`src/rtl/wb_pkg.sv`:
```
`default_nettype none
// ============================================================================
//  Module      : wb_pkg
//  Description : Shared constants and types for the writeback arbiter:
//                source count, per-source index map, field widths and the
//                holding-slot record.
//  Revision    : 1.0 - initial release
// ============================================================================
package wb_pkg;

    localparam int N_SRC  = 16;
    localparam int RT_W   = 5;
    localparam int DATA_W = 32;
    localparam int CNT_W  = 5;
    localparam int PTR_W  = $clog2(N_SRC);

    // Source index map: ALU lanes first, then upper/lower pairs per FPU unit
    localparam int SRC_ALU_U   = 0;
    localparam int SRC_ALU_L   = 1;
    localparam int SRC_FADD_U  = 2;
    localparam int SRC_FADD_L  = 3;
    localparam int SRC_FSUB_U  = 4;
    localparam int SRC_FSUB_L  = 5;
    localparam int SRC_FMUL_U  = 6;
    localparam int SRC_FMUL_L  = 7;
    localparam int SRC_FDIV_U  = 8;
    localparam int SRC_FDIV_L  = 9;
    localparam int SRC_FSQRT_U = 10;
    localparam int SRC_FSQRT_L = 11;
    localparam int SRC_FTOI_U  = 12;
    localparam int SRC_FTOI_L  = 13;
    localparam int SRC_ITOF_U  = 14;
    localparam int SRC_ITOF_L  = 15;

    typedef struct packed {
        logic              valid;
        logic [RT_W-1:0]   rt;
        logic [DATA_W-1:0] data;
    } wb_slot_t;

endpackage
`default_nettype wire

```
`src/rtl/wb_arbiter_if.sv`:
```
`default_nettype none
// ============================================================================
//  Module      : wb_arbiter_if
//  Description : Result-source and register-file-write bundle of the
//                writeback arbiter.
//                master : result producers / register file side
//                slave  : the arbiter
//                src_valid/src_rt/src_data : per-source result triples
//                wr0_*/wr1_*               : two register-file write ports
//                stall_req, pending_cnt, err_overflow : status
//  Revision    : 1.0 - initial release
// ============================================================================
interface wb_arbiter_if;
    import wb_pkg::*;

    logic [N_SRC-1:0]        src_valid;
    logic [N_SRC*RT_W-1:0]   src_rt;
    logic [N_SRC*DATA_W-1:0] src_data;

    logic                    wr0_en;
    logic [RT_W-1:0]         wr0_addr;
    logic [DATA_W-1:0]       wr0_data;
    logic                    wr1_en;
    logic [RT_W-1:0]         wr1_addr;
    logic [DATA_W-1:0]       wr1_data;

    logic                    stall_req;
    logic [CNT_W-1:0]        pending_cnt;
    logic                    err_overflow;

    modport master (
        output src_valid, src_rt, src_data,
        input  wr0_en, wr0_addr, wr0_data, wr1_en, wr1_addr, wr1_data,
        input  stall_req, pending_cnt, err_overflow
    );

    modport slave (
        input  src_valid, src_rt, src_data,
        output wr0_en, wr0_addr, wr0_data, wr1_en, wr1_addr, wr1_data,
        output stall_req, pending_cnt, err_overflow
    );

endinterface
`default_nettype wire

```
`src/rtl/rr_find_first.sv`:
```
`default_nettype none
// ============================================================================
//  Module      : rr_find_first
//  Description : Combinational circular find-first-set. Searches i_mask
//                upward from i_start, wrapping modulo N.
//                i_mask  : candidate bits
//                i_start : first index examined
//                o_found : any bit set
//                o_idx   : index of the first set bit in circular order
//  Revision    : 1.0 - initial release
// ============================================================================
module rr_find_first #(
    parameter int N = 16,
    parameter int W = (N > 1) ? $clog2(N) : 1
) (
    input  logic [N-1:0] i_mask,
    input  logic [W-1:0] i_start,
    output logic         o_found,
    output logic [W-1:0] o_idx
);

    logic [W-1:0] w_cand [N];

    function automatic logic [W-1:0] wrap_add(input logic [W-1:0] a, input int k);
        int s;
        s = int'(a) + k;
        if (s >= N) s = s - N;
        return W'(s);
    endfunction

    // w_cand[k] is the k-th index visited starting from i_start
    for (genvar k = 0; k < N; k++) begin : g_cand
        assign w_cand[k] = wrap_add(i_start, k);
    end

    always_comb begin
        o_found = 1'b0;
        o_idx   = '0;
        for (int k = 0; k < N; k++) begin
            if (!o_found && i_mask[w_cand[k]]) begin
                o_found = 1'b1;
                o_idx   = w_cand[k];
            end
        end
    end

endmodule
`default_nettype wire

```
`src/rtl/wb_arbiter.sv`:
```
`default_nettype none
// ============================================================================
//  Module      : wb_arbiter
//  Description : Writeback collector. Each result source owns one holding
//                slot; a round-robin scheduler retires up to two slots per
//                cycle onto the register-file write ports, never writing the
//                same register twice in one cycle.
//                clk  : clock
//                rstn : synchronous active-low reset
//                wb   : source triples in, write ports and status out
//  Revision    : 1.0 - initial release
// ============================================================================
module wb_arbiter
    import wb_pkg::*;
#(
    parameter int STALL_TH = 2
) (
    input  logic        clk,
    input  logic        rstn,
    wb_arbiter_if.slave wb
);

    wb_slot_t          r_slot     [N_SRC];
    wb_slot_t          w_slot_nxt [N_SRC];
    logic [PTR_W-1:0]  r_ptr;
    logic [PTR_W-1:0]  w_ptr_nxt;

    logic [N_SRC-1:0]  w_valid;
    logic [N_SRC-1:0]  w_mask1;
    logic [N_SRC-1:0]  w_granted;
    logic              w_g0_found;
    logic              w_g1_found;
    logic [PTR_W-1:0]  w_g0;
    logic [PTR_W-1:0]  w_g1;
    logic [RT_W-1:0]   w_g0_rt;
    logic              w_overflow;
    logic [CNT_W-1:0]  w_nxt_cnt;

    logic              r_wr0_en;
    logic [RT_W-1:0]   r_wr0_addr;
    logic [DATA_W-1:0] r_wr0_data;
    logic              r_wr1_en;
    logic [RT_W-1:0]   r_wr1_addr;
    logic [DATA_W-1:0] r_wr1_data;
    logic              r_stall;
    logic [CNT_W-1:0]  r_cnt;
    logic              r_err;

    function automatic logic [PTR_W-1:0] next_idx(input logic [PTR_W-1:0] idx);
        return (idx == PTR_W'(N_SRC - 1)) ? '0 : idx + 1'b1;
    endfunction

    always_comb begin
        for (int i = 0; i < N_SRC; i++) w_valid[i] = r_slot[i].valid;
    end

    rr_find_first #(.N(N_SRC), .W(PTR_W)) u_find_g0 (
        .i_mask  (w_valid),
        .i_start (r_ptr),
        .o_found (w_g0_found),
        .o_idx   (w_g0)
    );

    assign w_g0_rt = r_slot[w_g0].rt;

    // Second grant skips g0 itself and anything targeting g0's register,
    // so the two write ports never hit the same register in one cycle.
    always_comb begin
        for (int i = 0; i < N_SRC; i++) begin
            w_mask1[i] = r_slot[i].valid && (w_g0 != PTR_W'(i)) && (r_slot[i].rt != w_g0_rt);
        end
    end

    // Starting at g0 is equivalent to starting just after it: g0 is masked.
    rr_find_first #(.N(N_SRC), .W(PTR_W)) u_find_g1 (
        .i_mask  (w_mask1),
        .i_start (w_g0),
        .o_found (w_g1_found),
        .o_idx   (w_g1)
    );

    always_comb begin
        for (int i = 0; i < N_SRC; i++) begin
            w_granted[i] = (w_g0_found && (w_g0 == PTR_W'(i))) ||
                           (w_g1_found && (w_g1 == PTR_W'(i)));
        end
    end

    // A granted slot frees at this edge, so a same-edge arrival reloads it;
    // an arrival into a slot that stays occupied is dropped.
    always_comb begin
        w_overflow = 1'b0;
        w_nxt_cnt  = '0;
        for (int i = 0; i < N_SRC; i++) begin
            w_slot_nxt[i] = r_slot[i];
            if (w_granted[i]) w_slot_nxt[i].valid = 1'b0;
            if (wb.src_valid[i]) begin
                if (r_slot[i].valid && !w_granted[i]) begin
                    w_overflow = 1'b1;
                end else begin
                    w_slot_nxt[i].valid = 1'b1;
                    w_slot_nxt[i].rt    = wb.src_rt[i*RT_W +: RT_W];
                    w_slot_nxt[i].data  = wb.src_data[i*DATA_W +: DATA_W];
                end
            end
            w_nxt_cnt = w_nxt_cnt + CNT_W'(w_slot_nxt[i].valid);
        end
    end

    always_comb begin
        w_ptr_nxt = r_ptr;
        if (w_g1_found)      w_ptr_nxt = next_idx(w_g1);
        else if (w_g0_found) w_ptr_nxt = next_idx(w_g0);
    end

    always_ff @(posedge clk) begin
        if (!rstn) begin
            for (int i = 0; i < N_SRC; i++) r_slot[i] <= '0;
            r_ptr      <= '0;
            r_wr0_en   <= 1'b0;
            r_wr0_addr <= '0;
            r_wr0_data <= '0;
            r_wr1_en   <= 1'b0;
            r_wr1_addr <= '0;
            r_wr1_data <= '0;
            r_stall    <= 1'b0;
            r_cnt      <= '0;
            r_err      <= 1'b0;
        end else begin
            for (int i = 0; i < N_SRC; i++) r_slot[i] <= w_slot_nxt[i];
            r_ptr    <= w_ptr_nxt;
            r_wr0_en <= w_g0_found;
            if (w_g0_found) begin
                r_wr0_addr <= r_slot[w_g0].rt;
                r_wr0_data <= r_slot[w_g0].data;
            end
            r_wr1_en <= w_g1_found;
            if (w_g1_found) begin
                r_wr1_addr <= r_slot[w_g1].rt;
                r_wr1_data <= r_slot[w_g1].data;
            end
            r_stall <= (w_nxt_cnt > CNT_W'(STALL_TH));
            r_cnt   <= w_nxt_cnt;
            if (w_overflow) r_err <= 1'b1;
        end
    end

    assign wb.wr0_en       = r_wr0_en;
    assign wb.wr0_addr     = r_wr0_addr;
    assign wb.wr0_data     = r_wr0_data;
    assign wb.wr1_en       = r_wr1_en;
    assign wb.wr1_addr     = r_wr1_addr;
    assign wb.wr1_data     = r_wr1_data;
    assign wb.stall_req    = r_stall;
    assign wb.pending_cnt  = r_cnt;
    assign wb.err_overflow = r_err;

endmodule
`default_nettype wire

```
`src/flat_wrapper.sv`:
```
// flat-port wrapper written by rule: the top's interface ports become plain ports
module wb_arbiter_flat import wb_pkg::*;
#(
    parameter int STALL_TH = 2
)
  (clk, rstn, wb_src_valid, wb_src_rt, wb_src_data, wb_wr0_en, wb_wr0_addr, wb_wr0_data, wb_wr1_en, wb_wr1_addr, wb_wr1_data, wb_stall_req, wb_pending_cnt, wb_err_overflow);
  wb_arbiter_if wb_i ();
  input  logic clk;
  input  logic rstn;
  input wire logic [$bits(wb_i.src_valid)-1:0] wb_src_valid;
  input wire logic [$bits(wb_i.src_rt)-1:0] wb_src_rt;
  input wire logic [$bits(wb_i.src_data)-1:0] wb_src_data;
  output wire logic [$bits(wb_i.wr0_en)-1:0] wb_wr0_en;
  output wire logic [$bits(wb_i.wr0_addr)-1:0] wb_wr0_addr;
  output wire logic [$bits(wb_i.wr0_data)-1:0] wb_wr0_data;
  output wire logic [$bits(wb_i.wr1_en)-1:0] wb_wr1_en;
  output wire logic [$bits(wb_i.wr1_addr)-1:0] wb_wr1_addr;
  output wire logic [$bits(wb_i.wr1_data)-1:0] wb_wr1_data;
  output wire logic [$bits(wb_i.stall_req)-1:0] wb_stall_req;
  output wire logic [$bits(wb_i.pending_cnt)-1:0] wb_pending_cnt;
  output wire logic [$bits(wb_i.err_overflow)-1:0] wb_err_overflow;
  assign wb_i.src_valid = wb_src_valid;
  assign wb_i.src_rt = wb_src_rt;
  assign wb_i.src_data = wb_src_data;
  assign wb_wr0_en = wb_i.wr0_en;
  assign wb_wr0_addr = wb_i.wr0_addr;
  assign wb_wr0_data = wb_i.wr0_data;
  assign wb_wr1_en = wb_i.wr1_en;
  assign wb_wr1_addr = wb_i.wr1_addr;
  assign wb_wr1_data = wb_i.wr1_data;
  assign wb_stall_req = wb_i.stall_req;
  assign wb_pending_cnt = wb_i.pending_cnt;
  assign wb_err_overflow = wb_i.err_overflow;
  wb_arbiter #(.STALL_TH(STALL_TH)) u_core (.clk(clk), .rstn(rstn), .wb(wb_i));
endmodule
```
`config.mk`:
```
export PLATFORM = ihp-sg13g2
export DESIGN_NAME = wb_arbiter_flat
export DESIGN_NICKNAME = d
export VERILOG_FILES = /design/src/rtl/wb_pkg.sv /design/src/rtl/wb_arbiter_if.sv /design/src/rtl/rr_find_first.sv /design/src/rtl/wb_arbiter.sv /design/src/flat_wrapper.sv
export SDC_FILE = /design/constraint.sdc
export NUM_CORES = 2
export LEC_CHECK = 0
export BUFFER_PORTS_ARGS = -buffer_cell sg13g2_buf_1
export CAP_MARGIN = 5
export CORE_ASPECT_RATIO = 0.8
export CORE_MARGIN = 17
export CORE_UTILIZATION = 50
export CTS_BUF_LIST = sg13g2_buf_16
export DETAILED_ROUTE_END_ITERATION = 8
export PLACE_DENSITY = 0.75
export SKIP_CTS_REPAIR_TIMING = 1
export SYNTH_ARGS = -nofsm -noshare
export SYNTH_HDL_FRONTEND = slang
export SYNTH_SLANG_ARGS = --single-unit
```
`constraint.sdc`:
```
create_clock -name clk -period 9.1 [get_ports clk]
set_clock_uncertainty 0.05 [all_clocks]
set_input_delay 0.455 -clock clk [delete_from_list [all_inputs] [get_ports clk]]
set_output_delay 0.455 -clock clk [all_outputs]
set_load 0.02 [all_outputs]
```
==> impl_metrics.tcl <==
set metrics [dict create \
    nets 6505 \
    routedWlPerCell_um 41.0 \
    setup_viol 0 \
    cts_tree "done" \
    period_needed_ns 8.77 \
    ys_seq_area_share_pct 40.8 \
    ys.flop_type "dfrbpq_1" \
    overflow 0 \
    cap_violations 0 \
    die_w_um 491 \
    path_common_cell "buf_1" \
    num_vias 39600 \
    antenna_found_initial 1 \
    clkTransAtPathRegs_ns 0.03 \
    rows 96 \
    hp-class "in -> reg" \
    portBuffers 692 \
    area_growth_pct 16.5 \
    multiInputGateArea_um2 43700 \
    cp_slowest_stage_delay_ns 0.47 \
    seq_area_um2 34000 \
    fp.dieArea_um2 196000 \
    post-route-util_pct 58.7 \
    drtIter0Drc 3336 \
    startpoint_type "flip-flop" \
    wl_um 242000 \
    cts.sinks 695 \
    grt_pass1_wl_um 337000 \
    fmax_ghz 0.114 \
    dp_cells 5760 \
    grt_usage_pct 15.4 \
    start_util_pct 50.4 \
    drc_errors 0 \
    hold_violations 0 \
    numCtsBuffers 104 \
    slew_headroom_pct 66.0 \
    cp.required_ns 9.28 \
    postSynthAreaPerCell_um2 18.8 \
    synthesis.area_um2 83500 \
    ant_nets 0 \
    tap-cell-count 0 \
    path_class "reg -> reg" \
    drive_gt1_share_pct 3.08 \
    crit_path_end_kind "flip-flop" \
    finalNonFillerCells 5903 \
    cp_max_fo 8 \
    drv_slew 0 \
    ys_ff_latch 695 \
    first_pass_iters 5 \
    root_buffer "buf_16" \
    yosysUniqueCellTypes 43 \
    metal2Wirelength_um 109000 \
    grt_pass1_vias 39300 \
    crit_slowest_cell "nor4_1" \
    grt_max_degree 17 \
    violations "fanout limit" \
    dr_wl_metal3_um 118000 \
    tightest_slew_ns 0.852 \
    core-area_um2 166000 \
    place.gp.congestion 0.597 \
    drv_fanout 1 \
    vias_per_cell 6.71 \
    die_h_um 399 \
    ys_warn_count 1 \
    arrival_ns 8.96 \
    route.metal4.wl_um 13800 \
    dp_hpwl_um 198000 \
    status "complete, but fails checks" \
    ios 693 \
    clk_latency_ns 0.37 \
    synth_cells 4444 \
    cts_htree_levels 4 \
    diodes 0 \
    clock_path_buffers 3 \
    period_share_pct 96.4 \
    fillers 8348 \
]
-- metal layers --
| metal | vias to the layer above | global-route usage, % | part of all wire (%) |
|---|---|---|---|
| Metal1 | 18900 | - | - |
| Metal2 | 18500 | 33.9 | 45 |
| Metal3 | 2033 | 27.2 | 49 |
| Metal4 | 126 | 0.800 | 5.7 |
| Metal5 | - | 0.181 | 0.80 |
-- sequential cells by signal, indices dropped and copies added, names as in the netlist --
| register | count |
|---|---|
| u_core.wb.wr1_en | 1 |
| u_core.wb.pending_cnt | 5 |
| u_core.wb.wr1_addr | 5 |
| u_core.wb.err_overflow | 1 |
| u_core.wb.wr0_addr | 5 |
| u_core.wb.stall_req | 1 |
| u_core.wb.wr0_en | 1 |
| u_core.r_ptr | 4 |
| u_core.wb.wr1_data | 32 |
| u_core.wb.wr0_data | 32 |
| u_core.r_slot | 608 |
-- cells in the final DEF (no fill, tap or decap), types with 36 or more instances in the layout --
cell	instances
a21o_1	53
a21oi_1	414
a221oi_1	62
a22oi_1	57
and2_1	381
buf_1	1184
buf_16	113
dfrbpq_1	695
inv_1	70
mux2_1	380
mux4_1	390
nand2_1	470
nand2b_1	291
nand3_1	76
nor2_1	132
nor3_1	36
o21ai_1	90
tiehi	695
xnor2_1	48
-- metrics by stage --
| step | setup TNS [ns] | cell area (µm²) | hold WS [ns] | worst slack (ns) |
|---|---|---|---|---|
| final | 0 | 97200 | 0.210 | 0.328 |
| after global placement | 0 | 91800 | 0.231 | 0.603 |
| after CTS | 0 | 97000 | 0.122 | 0.230 |
| after floorplan | 0 | 88500 | 0.242 | 2.49 |
| after global routing | -0.000757 | 97200 | 0.122 | -0.000757 |
| after detailed placement | 0 | 91800 | 0.238 | 0.264 |
-- worst max-delay path, delay by kind of cell (launching register included) --
family | cells | cell delay [ns]
DFF | 1 | 0.27
xor gates and xnor gates | 4 | 0.83
buffers and inverters | 9 | 1.71
AOI/OAI and AO/OA | 11 | 1.98
muxes | 4 | 0.81
and+or+nand+nor | 15 | 3.00
-- worst paths after layout --
kind	to	cells past startpoint	startpoint	slack, ns
max	u_core.wb.pending_cnt[3]	43	u_core.r_ptr[1]	0.33
min	u_core.r_slot[14][17]	3	wb_src_data[465]	0.21
max reg2reg	u_core.wb.pending_cnt[3]	43	u_core.r_ptr[1]	0.33
min reg2reg	u_core.wb.wr0_data[2]	2	u_core.wb.wr0_data[2]	0.24
-- Yosys cell counts (all sizes together), types with 62 or more instances --
library cell / number / share of area [%]
dfrbpq: 695 / 41
buf: 559 / 6.4
nand2: 471 / 4.1
a21oi: 425 / 4.7
mux4: 390 / 18
and2: 381 / 4.1
mux2: 380 / 8.3
nand2b: 292 / 3.2
nor2: 137 / 1.2
o21ai: 90 / 0.98
nand3: 76 / 0.83
inv: 70 / 0.46
a221oi: 62 / 1.1
-- logic make-up (layout without fill, tap and decap cells) --
kind of cell | after synthesis | in the layout | synth area share, %
xor gates and xnor gates | 82 | 82 | 1.43
buffers and inverters | 629 | 1394 | 6.83
muxes | 770 | 770 | 26.1
AOI/OAI and AO/OA | 688 | 688 | 8.31
and+or+nand+nor | 1579 | 1579 | 16.6
other | 1 | 695 | 0.00870
DFF | 695 | 695 | 40.8
-- final cells by class --
| class | count | area share (%) |
|---|---|---|
| Timing Repair Buffer | 1210 | 9.13 |
| Inverter | 70 | 0.394 |
| Tie cell | 695 | 5.19 |
| Clock buffer | 113 | 5.27 |
| Clock inverter | 1 | 0.00560 |
| Multi-Input combinational cell | 3119 | 45.0 |
| Sequential cell | 695 | 35.0 |
Power is not shown: default switching activity piles up to over one toggle a cycle in this logic, so the estimate is an artifact.
